File: config.mk
export PLATFORM = asap7
export DESIGN_NAME = fifo_canal
export DESIGN_NICKNAME = d
export VERILOG_FILES = /design/src/rtl/fifo_canal_pkg.sv /design/src/rtl/memoria_fifo.sv /design/src/rtl/fifo_canal.sv
export SDC_FILE = /design/constraint.sdc
export NUM_CORES = 1
export LEC_CHECK = 0
export BUFFER_PORTS_ARGS = -buffer_cell BUFx2_ASAP7_75t_R
export CAP_MARGIN = 20
export CORE_MARGIN = 1
export CORE_UTILIZATION = 53
export CORNER = WC
export DETAILED_ROUTE_END_ITERATION = 7
export GPL_TIMING_DRIVEN = 0
export PLACE_DENSITY = 0.77
export SLEW_MARGIN = 30
export SYNTH_ARGS = -nofsm -noshare
export SYNTH_HDL_FRONTEND = slang
export SYNTH_SLANG_ARGS = --single-unit
File: constraint.sdc
# times in ps, capacitances in fF
create_clock -name clk -period 470 [get_ports clk]
set_input_delay 94 -clock clk [delete_from_list [all_inputs] [get_ports clk]]
set_output_delay 94 -clock clk [all_outputs]
set_load 5 [all_outputs]
File: src/rtl/fifo_canal_pkg.sv
//------------------------------------------------------------------------------
//  fifo_canal_pkg
//  Shared definitions for the per-channel FIFO bank. The guarded macro block
//  holds the defaults shared with the 1-to-4 demux and the fifo bank wrapper.
//  The package exposes them as typed localparams, together with the encoding
//  of the operation accepted on each edge.
//  Revision: 1.0 - initial release
//------------------------------------------------------------------------------
`default_nettype none

`ifndef FIFO_CANAL_DEFS
`define FIFO_CANAL_DEFS
`define FIFO_CANAL_DATA_BITS 4
`define FIFO_CANAL_DEPTH     8
`define FIFO_NUM_CANALES     4
`endif

package fifo_canal_pkg;

  // Defaults shared with the demux (DATA_BITS) and the bank wrapper.
  localparam int unsigned C_DATA_BITS_DEF = `FIFO_CANAL_DATA_BITS;
  localparam int unsigned C_DEPTH_DEF     = `FIFO_CANAL_DEPTH;
  localparam int unsigned C_NUM_CANALES   = `FIFO_NUM_CANALES;

  // Operation accepted on a given edge, encoded as {pop_ok, push_ok}.
  typedef enum logic [1:0] {
    OP_NADA  = 2'b00,
    OP_PUSH  = 2'b01,
    OP_POP   = 2'b10,
    OP_AMBOS = 2'b11
  } op_e;

  // DEPTH must be a power of two so that pointers wrap naturally.
  function automatic bit es_pot2(input int unsigned n);
    return (n != 0) && ((n & (n - 1)) == 0);
  endfunction

endpackage

`default_nettype wire

File: src/rtl/memoria_fifo.sv
//------------------------------------------------------------------------------
//  memoria_fifo
//  DEPTH x DATA_BITS storage for one FIFO channel. It has one synchronous
//  write port and one registered read port. The array itself is not reset.
//  Only the read data register is cleared, so that the FIFO output reads 0
//  right after reset.
//
//  Ports:
//    clk      - clock, rising edge
//    reset    - asynchronous active-high reset (read register only)
//    we_i     - write enable
//    waddr_i  - write address
//    wdata_i  - write data
//    re_i     - read enable; loads rdata_o on the edge
//    raddr_i  - read address
//    rdata_o  - registered read data (holds when re_i is low)
//  Revision: 1.0 - initial release
//------------------------------------------------------------------------------
`default_nettype none

module memoria_fifo #(
  parameter int DATA_BITS = 4,
  parameter int DEPTH     = 8,
  parameter int ADDR_BITS = $clog2(DEPTH)
) (
  input  logic                 clk,
  input  logic                 reset,
  input  logic                 we_i,
  input  logic [ADDR_BITS-1:0] waddr_i,
  input  logic [DATA_BITS-1:0] wdata_i,
  input  logic                 re_i,
  input  logic [ADDR_BITS-1:0] raddr_i,
  output logic [DATA_BITS-1:0] rdata_o
);

  logic [DATA_BITS-1:0] mem_q [DEPTH];
  logic [DATA_BITS-1:0] rdata_q;

  // Storage array: no reset, plain write port.
  always_ff @(posedge clk) begin
    if (we_i) begin
      mem_q[waddr_i] <= wdata_i;
    end
  end

  // A read and a write to the same address on one edge return the old
  // contents. The full push+pop case depends on this.
  always_ff @(posedge clk or posedge reset) begin
    if (reset) begin
      rdata_q <= '0;
    end else if (re_i) begin
      rdata_q <= mem_q[raddr_i];
    end
  end

  assign rdata_o = rdata_q;

endmodule

`default_nettype wire

File: src/rtl/fifo_canal.sv
//------------------------------------------------------------------------------
//  fifo_canal
//  Synchronous FIFO for one demux output channel. It holds the read and
//  write pointers, the occupancy count, the status flags and the sticky
//  error flag. Storage is in memoria_fifo.
//
//  Ports:
//    clk          - clock, rising edge
//    reset        - asynchronous active-high reset
//    push         - write strobe
//    entrada      - write data
//    pop          - read request
//    umbral_alto  - almost-full threshold (conteo >= umbral_alto)
//    umbral_bajo  - almost-empty threshold (conteo <= umbral_bajo)
//    salida       - registered read data, one cycle after an accepted pop
//    valido       - salida holds a word popped on the previous edge
//    conteo       - occupancy, 0..DEPTH
//    lleno/vacio  - full / empty
//    casi_lleno   - almost full
//    casi_vacio   - almost empty
//    error        - sticky overflow/underflow
//  Revision: 1.0 - initial release
//------------------------------------------------------------------------------
`default_nettype none

module fifo_canal
  import fifo_canal_pkg::*;
#(
  parameter int DATA_BITS = C_DATA_BITS_DEF,
  parameter int DEPTH     = C_DEPTH_DEF,
  parameter int ADDR_BITS = $clog2(DEPTH)
) (
  input  logic                 clk,
  input  logic                 reset,
  input  logic                 push,
  input  logic [DATA_BITS-1:0] entrada,
  input  logic                 pop,
  input  logic [ADDR_BITS:0]   umbral_alto,
  input  logic [ADDR_BITS:0]   umbral_bajo,
  output logic [DATA_BITS-1:0] salida,
  output logic                 valido,
  output logic [ADDR_BITS:0]   conteo,
  output logic                 lleno,
  output logic                 vacio,
  output logic                 casi_lleno,
  output logic                 casi_vacio,
  output logic                 error
);

  localparam logic [ADDR_BITS:0]   C_CNT_DEPTH = (ADDR_BITS + 1)'(DEPTH);
  localparam logic [ADDR_BITS:0]   C_CNT_UNO   = (ADDR_BITS + 1)'(1);
  localparam logic [ADDR_BITS-1:0] C_PTR_UNO   = ADDR_BITS'(1);

  logic [ADDR_BITS-1:0] wr_ptr_q, wr_ptr_d;
  logic [ADDR_BITS-1:0] rd_ptr_q, rd_ptr_d;
  logic [ADDR_BITS:0]   conteo_q, conteo_d;
  logic                 valido_q, valido_d;
  logic                 error_q,  error_d;

  logic                 lleno_w;
  logic                 vacio_w;
  logic                 push_ok;
  logic                 pop_ok;
  op_e                  op;

  // Flags come straight from the registered count. They carry no extra latency.
  assign lleno_w = (conteo_q == C_CNT_DEPTH);
  assign vacio_w = (conteo_q == '0);

  // A pop is possible whenever data is present. A push into a full FIFO is
  // still accepted when the pop frees a slot on the same edge. There is no
  // empty bypass: a pop on an empty FIFO is rejected even when a push
  // happens at the same time.
  assign pop_ok  = pop  && !vacio_w;
  assign push_ok = push && (!lleno_w || pop_ok);
  assign op      = op_e'({pop_ok, push_ok});

  always_comb begin
    wr_ptr_d = wr_ptr_q;
    rd_ptr_d = rd_ptr_q;
    conteo_d = conteo_q;

    if (push_ok) begin
      wr_ptr_d = wr_ptr_q + C_PTR_UNO;   // wraps modulo DEPTH (power of two)
    end
    if (pop_ok) begin
      rd_ptr_d = rd_ptr_q + C_PTR_UNO;
    end

    // Occupancy is tracked only here. The pointers are never compared.
    case (op)
      OP_PUSH: conteo_d = conteo_q + C_CNT_UNO;
      OP_POP:  conteo_d = conteo_q - C_CNT_UNO;
      default: conteo_d = conteo_q;
    endcase

    valido_d = pop_ok;
    error_d  = error_q || (push && !push_ok) || (pop && !pop_ok);
  end

  always_ff @(posedge clk or posedge reset) begin
    if (reset) begin
      wr_ptr_q <= '0;
      rd_ptr_q <= '0;
      conteo_q <= '0;
      valido_q <= 1'b0;
      error_q  <= 1'b0;
    end else begin
      wr_ptr_q <= wr_ptr_d;
      rd_ptr_q <= rd_ptr_d;
      conteo_q <= conteo_d;
      valido_q <= valido_d;
      error_q  <= error_d;
    end
  end

  memoria_fifo #(
    .DATA_BITS (DATA_BITS),
    .DEPTH     (DEPTH),
    .ADDR_BITS (ADDR_BITS)
  ) u_memoria (
    .clk     (clk),
    .reset   (reset),
    .we_i    (push_ok),
    .waddr_i (wr_ptr_q),
    .wdata_i (entrada),
    .re_i    (pop_ok),
    .raddr_i (rd_ptr_q),
    .rdata_o (salida)
  );

  assign valido     = valido_q;
  assign conteo     = conteo_q;
  assign lleno      = lleno_w;
  assign vacio      = vacio_w;
  assign casi_lleno = (conteo_q >= umbral_alto);
  assign casi_vacio = (conteo_q <= umbral_bajo);
  assign error      = error_q;

endmodule

`default_nettype wire

==> summary.txt, run 1 <==
Logic synthesis
  – Cell Area, Synth: 39.3 µm²
  – Most numerous cell in the Yosys netlist: INVx1
  – Part of the Yosys area used for sequential elements: 39.2%
  – Post-synthesis xor/xnor area fraction: 1.67%
  – Ys Warns: 1
  – Synth top cells by count: INVx1 (43), DFFHQNx1 (32), AO21x1 (31)
  – Main combinational cell family by area after synthesis: compound AO/OA/AOI/OAI gates
  – Adder-cell share of the synthesized area: 2.19%
  – Synth unique cells: 36
  – Syn Area/Cell: 0.133 µm²
  – Cells after Synth: 296
  – Post-synth top area share: 23.7%
  – Register bit total from synthesis: 48
  – Top cells by area, synth: DFFHQNx1 (24%), DFFASRHQNx1 (15%), AO21x1 (6.9%), INVx1 (4.8%), NOR2x1 (4.5%)
  – Post-synth top flop: DFFHQNx1
  – Dominant cell type by area after synthesis: DFFHQNx1
  – Compound-Gate Fraction of Synth Area: between 20% and 30%
  – Post-synth ARST share: around 33%
  – Simple-Gate Fraction of Synth Area: 22.5%

Timing
  – RSZ-0062 raised after global routing: yes
  – Fin crit share: 111%
  – Worst Skew: about 10 ps
  – Slew Limit Fails: 0
  – Worst slew pin tran: between 100 and 150 ps
  – Final min period: 522 ps
  – Final Hold Viols: 0
  – Final Setup Violations: 5
  – Highest clock rate: 1910 MHz
  – TNS Setup: -161 ps
  – Slew headroom: between 60% and 70%
  – Final setup margin: -52.2 ps

Power
  – Peak VDD IR: ~0.0026 V
  – Leakage power: 481 nW
  – Power per cell area: 12,200 mW/mm²

Clock network
  – CTS tree: done
  – Clock tree buffer depth: 2
  – H-tree depth: 2
  – Count of hold-fix buffers inserted at cts: 0
  – Clk Latency, worst-skew pair: 88 ps
  – Root Driver: BUFx2
  – Total clock sinks: 48
  – Clock transition at path regs: roughly 73 ps
  – Num CTS Buffers: 5

Placement
  – Detail Placement HPWL: 526 µm
  – Buffers on Ports: 29
  – Pre-CTS WS: -41.6 ps
  – Placed instance count: 402
  – Placed Instance Area: 43.9 µm²
  – GPL Wtd Cong: 0.578

Min path
  – Worst min-delay path category: in2async

Drt
  – M2 wire length: 278 µm
  – Via count: 2,673
  – Starting DRT DRC Count: between 40 and 50
  – DRT antenna net count: 0
  – DRT Wirelength: approximately 700 µm
  – Post-route DRC: 0
  – Drt wl/cell: 1.70 µm
  – WL M3: 337 µm
  – Routed wl M4: 73 µm
  – DR vias/cell: 6.39
  – Drt first pass iters: 4

Die
  – Initial core utilization: 55.0%
  – Area of the die: between 100 and 150 µm²
  – Floorplan core area: 71.4 µm²
  – # rows: 31
  – I/O Pins: 30
  – Die X: 10.6 µm
  – Die height: roughly 11 µm

Final layout
  – Utilization after layout: 63.5%
  – Fin area: 45.4 µm²
  – Nets: 372
  – Fin cells: 418
  – Area delta synth->final: 15.4%
  – Share of layout cells above drive strength 1: 38.2%
  – Antenna diodes: 0

GRT
  – Gr ovfl total: 0
  – Global-route usage over all layers: 8.04%
  – Number of global-route vias before repair: 2,490
  – Global-route wire length before repair: 1160 µm
  – Largest net degree at the start of global routing: 17

Worst setup path
  – Worst Setup Start Kind: flip-flop
  – Critical Path Fanout Max: 5
  – Crit end category: primary output
  – CP arrival: around 430 ps
  – Setup CP Type: reg2out
  – CP Data Required Time: 376 ps

Run
  – Max cap viols: 0

Outcome
  – Run status: finished with violations
  – Violated checks: negative setup slack
final cells by class:
type,count,area (µm²)
repair buffers,37,2.92
inverters,45,2.01
well taps,62,1.81
clock buffers,5,0.365
fillers,395,26.1
clock inverters,3,0.277
multi-input cells,181,19.5
tie cells,16,0.700
flip-flops and latches,48,15.4
plain buffers,21,2.35
sequential cells by signal, summed over array words and instances, names as in the netlist:
signal	cells
u_memoria.rdata_o	4
rd_ptr_q	3
wr_ptr_q	3
error	1
u_memoria.mem_q	32
valido	1
conteo	4
power breakdown:
part	internal [mW]	switching (mW)
clock	0.0120	0.0332
combinational	0.154	0.155
sequential	0.173	0.0261
total	0.338	0.215
what timing repair did:
action,4_1_cts,5_1_grt
setup buffers,3,3
cloned,0,0
pin swaps,1,1
resized for setup,6,1
endpoints found under the setup margin,3,6
path summary, 6_finish.rpt:
path	from	endpoint	slack, ps	depth (start not counted)
setup / recovery	conteo[0]	casi_vacio	-52	6
min in group clk	entrada[1]	u_memoria.mem_q[0][1]	43	2
setup reg to reg	conteo[0]	conteo[1]	-30	9
hold / removal	reset	u_memoria.rdata_o[3]	4	2
max in group asynchronous	reset	wr_ptr_q[2]	373	3
hold reg to reg	error	error	77	1
metal layers:
metal | global-route usage, % | vias up | part of all wire (%)
M7 | 0 | - | 0
M6 | 0 | 0 | 0
M2 | 19.2 | 1409 | 39
M4 | 2.21 | 24 | 10
M3 | 15.5 | 149 | 48
M1 | - | 1091 | -
M5 | 2.30 | 0 | 2.8
through the flow:
stage / power (mW) / hold slack [ps]
after global placement: 0.500 / 81.5
final: 0.554 / 4.28
after global routing: 0.575 / 0.517
after CTS: 0.552 / 43.0
after detailed placement: 0.503 / 81.4
after floorplan: 0.461 / 77.9
cell usage in the layout, fill, tap and decap left out, types with 7 or more instances in the layout:
cell         instances
BUFx6f               9
AO21x1              31
DFFHQNx1            32
AND4x1               7
DFFASRHQNx1         16
BUFx2               44
BUFx3                7
AO21x2              11
TIEHIx1             16
NAND2x1             14
AND3x1              13
AND2x2               8
OA21x2              11
OR4x1                8
INVx1               43
OA211x2             11
NOR2x1              20
worst max-delay path: stages (launching register included):
cell and delay [ps]:
DFFASRHQNx1 108, BUFx6f 36, OR2x2 36, MAJx2 42, MAJx2 42, MAJx2 44
BUFx6f 31
cells by family (layout without fill, tap and decap cells):
logic type / Yosys count / count (layout)
fa+ha+maj: 6 / 6
compound gates: 82 / 82
simple gates: 89 / 89
other cells: 1 / 16
xor+xnor: 4 / 4
flops: 48 / 48
buf+inv: 66 / 111
No activity file was read; power rests on OpenSTA's default activity.
==> run 2: changes to the inputs <==
Settings changed: CORE_UTILIZATION 53 to 54, PLACE_DENSITY 0.77 to 0.76.
Clock period 470 ps to 660 ps, I/O delays scaled along.
==> summary.txt, run 2 (same netlist as run 1, synthesis figures left out) <==
Outcome
  – Run status: completed

Worst setup path
  – Crit end category: primary output
  – Flop-to-flop setup slack: 168 ps (+198 ps)
  – Critical Path Fanout Max: 10 (+5)
  – Setup CP Type: reg2out
  – CP peak stage delay: 105 ps (-3 ps)
  – CP max stage cell: DFFASRHQNx1
  – Worst Setup Start Kind: flip-flop
  – CP Data Required Time: 528 ps (+152 ps)
  – Crit-path cells: BUFx6f, OR2x2, MAJx2, MAJx2, MAJx2, BUFx2
  – Crit-path most repeated cell: MAJx2
  – CP arrival: 439 ps (+11 ps)

Timing
  – Final Hold Viols: 0 (unchanged)
  – Final setup margin: 89.1 ps (+141 ps)
  – Worst slew pin tran: 100 ps (-3.12 ps)
  – Final Setup Violations: 0 (-5)
  – Worst Skew: 9.66 ps (-0.590 ps)
  – TNS Setup: 0 ps (+161 ps)
  – Final min period: between 500 and 600 ps
  – Fin crit share: 86.5%
  – RSZ-0062 raised after global routing: no
  – Highest clock rate: 1750 MHz
  – Slew Limit Fails: 0 (unchanged)
  – Slew headroom: 68.8% (+0.97 points)

Placement
  – GPL Wtd Cong: 0.576 (-0.35%)
  – Placed Instance Area: 43.9 µm² (about the same)
  – Pre-CTS WS: 110 ps (+152 ps)
  – Buffers on Ports: 29 (unchanged)
  – Detail Placement HPWL: 531 µm (+1.1%)
  – Placed instance count: 402 (unchanged)

Drt
  – DR vias/cell: 6.52 (+2.0%)
  – DRT Wirelength: 695 µm (-2.0%)
  – DRT antenna net count: 0 (unchanged)
  – Drt first pass iters: 4 (unchanged)
  – Post-route DRC: 0 (unchanged)
  – Starting DRT DRC Count: 58 (+32%)
  – Drt wl/cell: 1.69 µm (-0.55%)
  – Via count: 2,687 (+0.52%)

Power
  – Power per cell area: 8690 mW/mm² (-29%)
  – Leakage power: 470 nW (-2.3%)
  – Power Internal: 0.240 mW (-29%)
  – Gate power share: 54.9% (-1.0 points)
  – Psw: 0.148 mW (-31%)
  – Clock share of power: 8.6% (+0.4 points)
  – Flop pwr share: 36.4% (+0.4 points)
  – Peak VDD IR: 0.00233 V (-11%)
  – Switch share: 38.1% (-0.65 points)

Die
  – Floorplan core area: 71.0 µm² (-0.63%)
  – Initial core utilization: 55.4% (+0.35 points)
  – Die height: 10.5 µm (-0.75%)
  – I/O Pins: 30 (unchanged)
  – Die X: 10.5 µm (-0.75%)
  – # rows: 31 (unchanged)
  – Area of the die: 111 µm² (-1.5%)

GRT
  – Global-route usage over all layers: 7.95% (-0.095 points)
  – Gr ovfl total: 0 (unchanged)
  – M4 usage in global routing: 1.95% (-0.27 points)
  – GRT M2 Usage: 19.3% (+0.079 points)
  – Gr busiest metal: M2
  – GR Layer Usage M3: 15.3% (-0.21 points)
  – Global-route wire length before repair: 1140 µm (-1.7%)
  – Number of global-route vias before repair: 2,519 (+1.2%)
  – Largest net degree at the start of global routing: 17 (unchanged)

Final layout
  – Leading cell type in the layout, fill and taps excluded: BUFx2
  – Utilization after layout: 63.1% (-0.38 points)
  – Nets: 366 (-1.6%)
  – Most frequent cells in the layout: BUFx2 (44), INVx1 (43), DFFHQNx1 (32)
  – Antenna diodes: 0 (unchanged)
  – Area delta synth->final: 14.0%
  – Share of layout cells above drive strength 1: 36.9% (-1.3 points)
  – Largest Register: u_memoria.mem_q
  – Fin cells: 412 (-1.4%)
  – Fin area: 44.8 µm² (-1.2%)
  – Max FFs per register: 32 (unchanged)

Clock network
  – Count of hold-fix buffers inserted at cts: 0 (unchanged)
  – Clk Latency, worst-skew pair: 86 ps (-3 ps)
  – Num CTS Buffers: 5 (unchanged)
  – Clock tree buffer depth: 2 (unchanged)
  – Clock transition at path regs: 64 ps (-9 ps)
  – Post-CTS Setup Bufs: 0 (-3)
  – # resized after CTS: 0 (-6)
  – Root Driver: BUFx2
  – CTS tree: done
  – H-tree depth: 2 (unchanged)
  – Total clock sinks: 48 (unchanged)

Run
  – Max cap viols: 0 (unchanged)

Min path
  – Worst min-delay path category: in2async
-- run 2: cell type report --
cell class / instances / area, µm²
clock inverters: 1 / 0.0729
multi-input cells: 181 / 19.5
clock buffers: 7 / 0.642
flip-flops and latches: 48 / 15.4
well taps: 62 / 1.81
fillers: 393 / 26.2
plain buffers: 21 / 2.35
inverters: 45 / 2.00
tie cells: 16 / 0.700
repair buffers: 31 / 2.32
-- run 2: layer usage --
layer,share of wire (%),vias up,wire (µm)
M7,0,-,0
M2,41,1470,287
M3,47,118,330
M4,8.1,18,56
M6,0,0,0
M5,3.0,0,21
M1,-,1081,-
-- run 2: final timing paths --
path,end,depth (start not counted),start
max in group asynchronous,wr_ptr_q[1],4,reset
min in group clk,error,1,error
worst max-delay path,casi_vacio,6,conteo[0]
worst min register to register,error,1,error
worst min-delay path,u_memoria.rdata_o[2],2,reset
worst max register to register,conteo[1],8,conteo[0]
-- run 2: critical path, delay by kind of cell (launching register included) --
kind,cells,cell delay [ps]
buffers and inverters,2,83
adder cells (fa/ha/maj),3,126
flip-flops,1,105
AND/OR/NAND/NOR,1,39
-- run 2: power groups by stage --
stage	combinational [mW]	clock, mW	sequential (mW)
6_report	0.214	0.0337	0.142
5_1_grt	0.224	0.0355	0.144
4_1_cts	0.214	0.0341	0.142
3_5_place_dp	0.213	0	0.145
3_3_place_gp	0.211	0	0.145
2_1_floorplan	0.185	0	0.143
-- run 2: stage by stage --
stage / power [mW] / hold slack [ps]
3_3_place_gp: 0.356 / 81.7
3_5_place_dp: 0.358 / 85.0
5_1_grt: 0.403 / 42.1
6_report: 0.389 / 47.0
2_1_floorplan: 0.328 / 77.9
4_1_cts: 0.390 / 82.9
==> run 3: changes to the inputs <==
Settings changed: CELL_PAD_IN_SITES_DETAIL_PLACEMENT set to 1, CELL_PAD_IN_SITES_GLOBAL_PLACEMENT set to 1, CORE_UTILIZATION 54 to 51, PLACE_DENSITY 0.76 to unset, PLACE_DENSITY_LB_ADDON set to 0.1.
==> summary.txt, run 3 (same netlist as run 1, synthesis figures left out) <==
Outcome
  – Run status: completed

Clock network
  – Clock tree buffer depth: 2 (unchanged)
  – Num CTS Buffers: 5 (unchanged)
  – Post-CTS Setup Bufs: 0 (unchanged)
  – H-tree depth: 2 (unchanged)
  – Clk Latency, worst-skew pair: 88 ps (+3 ps)
  – # resized after CTS: 0 (unchanged)
  – Total clock sinks: 48 (unchanged)
  – Count of hold-fix buffers inserted at cts: 0 (unchanged)
  – Clock transition at path regs: 71 ps (+7 ps)
  – CTS tree: done
  – Root Driver: BUFx2

Timing
  – Slew headroom: 66.1% (-2.6 points)
  – Worst slew pin tran: 108 ps (+8.40 ps)
  – TNS Setup: 0 ps (unchanged)
  – Final setup margin: 81.5 ps (-7.62 ps)
  – Final Hold Viols: 0 (unchanged)
  – Worst Skew: 11.1 ps (+1.40 ps)
  – Final Setup Violations: 0 (unchanged)
  – Slew Limit Fails: 0 (unchanged)
  – Final min period: 579 ps (+7.62 ps)
  – Highest clock rate: 1730 MHz (-1.3%)
  – RSZ-0062 raised after global routing: no
  – Fin crit share: 87.7% (+1.2 points)

GRT
  – Global-route usage over all layers: 8.78% (+0.84 points)
  – Largest net degree at the start of global routing: 17 (unchanged)
  – Number of global-route vias before repair: 2,681 (+6.4%)
  – Global-route wire length before repair: 1270 µm (+11%)
  – Gr ovfl total: 0 (unchanged)

Power
  – Peak VDD IR: 0.00189 V (-19%)
  – Leakage power: 467 nW (-0.63%)
  – Power per cell area: 8780 mW/mm² (+1.0%)

Placement
  – Detail Placement HPWL: 597 µm (+12%)
  – GPL Wtd Cong: 0.569 (-1.2%)
  – Buffers on Ports: 29 (unchanged)
  – Pre-CTS WS: 103 ps (-7.05 ps)
  – Placed instance count: 404 (+0.50%)

Final layout
  – Multi-input gate area: 19.5 µm² (unchanged)
  – Fin cells: 412 (unchanged)
  – Most frequent cells in the layout: BUFx2 (44), INVx1 (42), DFFHQNx1 (32)
  – Antenna diodes: 0 (unchanged)
  – Area delta synth->final: 13.6%
  – Layout fillers: 589 (+50%)
  – Largest Register: u_memoria.mem_q
  – Nets: 364 (-0.55%)
  – Max FFs per register: 32 (unchanged)
  – Sequential cell area: 15.4 µm² (unchanged)
  – Leading cell type in the layout, fill and taps excluded: BUFx2
  – Utilization after layout: 59.1% (-4.0 points)
  – Share of layout cells above drive strength 1: 36.8% (-0.076 points)

Die
  – I/O Pins: 30 (unchanged)
  – Die height: 10.8 µm (+2.4%)
  – Area of the die: 116 µm² (+4.8%)
  – Floorplan core area: 75.6 µm² (+6.5%)
  – # rows: 32 (+3.2%)
  – Die X: 10.8 µm (+2.4%)
  – Initial core utilization: 52.0% (-3.4 points)

Worst setup path
  – CP arrival: 447 ps (+8 ps)
  – Crit-path cells: BUFx6f, OR2x2, MAJx2, MAJx2, MAJx2, BUFx2
  – Buf+Inv Stages, Crit Path: 2 (unchanged)
  – Setup CP Type: reg2out
  – Crit-path leading delay family: adder cells
  – CP Data Required Time: 528 ps (about the same)
  – CP max stage cell: DFFASRHQNx1
  – Crit-path most repeated cell: MAJx2
  – Critical Path Fanout Max: 10 (unchanged)
  – Crit end category: primary output
  – Worst Setup Start Kind: flip-flop
  – CP peak stage delay: 109 ps (+4 ps)

Drt
  – DR vias/cell: 6.61 (+1.3%)
  – Drt wl/cell: 1.89 µm (+12%)
  – DRT antenna net count: 0 (unchanged)
  – DRT Wirelength: 777 µm (+12%)
  – Via count: 2,723 (+1.3%)
  – Post-route DRC: 0 (unchanged)
  – Starting DRT DRC Count: 54 (-6.9%)
  – Drt first pass iters: 2 (-2)

Min path
  – Worst min-delay path category: in2async

Run
  – Max cap viols: 0 (unchanged)
==> run 3: final cells by class <==
type                       instances  area share [%]
tie                               16            1.57
clock inverter                     1           0.163
tap                               64            4.18
inverter                          45            4.50
sequential                        48            34.5
buffer                            21            5.25
multi-input combinational        181            43.7
timing repair buffer              29            4.73
clock buffer                       7            1.44
==> run 3: final timing paths <==
path                           start     endpoint  slack [ps]  cells after the start
hold / removal                 reset  rd_ptr_q[0]          51                      2
setup / recovery           conteo[0]   casi_vacio          81                      6
hold reg to reg                error        error          82                      1
max in group asynchronous      reset  wr_ptr_q[2]         564                      2
setup reg to reg           conteo[0]    conteo[1]         162                      8
min in group clk               error        error          82                      1
==> run 3: metal layers <==
metal / track usage, % / up-vias / routed length (µm)
M6: 0 / 0 / 0
M5: 2.48 / 0 / 19
M1: - / 1076 / -
M3: 18.5 / 133 / 388
M7: 0 / - / 0
M2: 19.7 / 1490 / 311
M4: 1.93 / 24 / 57
==> run 3: metrics by stage <==
stage	area [µm²]	hold slack, ps	total power [mW]
finish	44.7	51.1	0.392
global route	44.7	51.4	0.407
floorplan	40.0	77.9	0.328
CTS	44.7	83.6	0.394
detailed placement	43.9	86.2	0.361
global placement	43.9	81.6	0.358
==> run 3: power by group <==
group          switching, mW  total (mW)  leakage, nW  internal, mW
Clock                 0.0215      0.0343         11.0        0.0128
Combinational          0.111       0.216          318         0.104
Sequential            0.0187       0.142          138         0.123
Total                  0.151       0.392          467         0.240
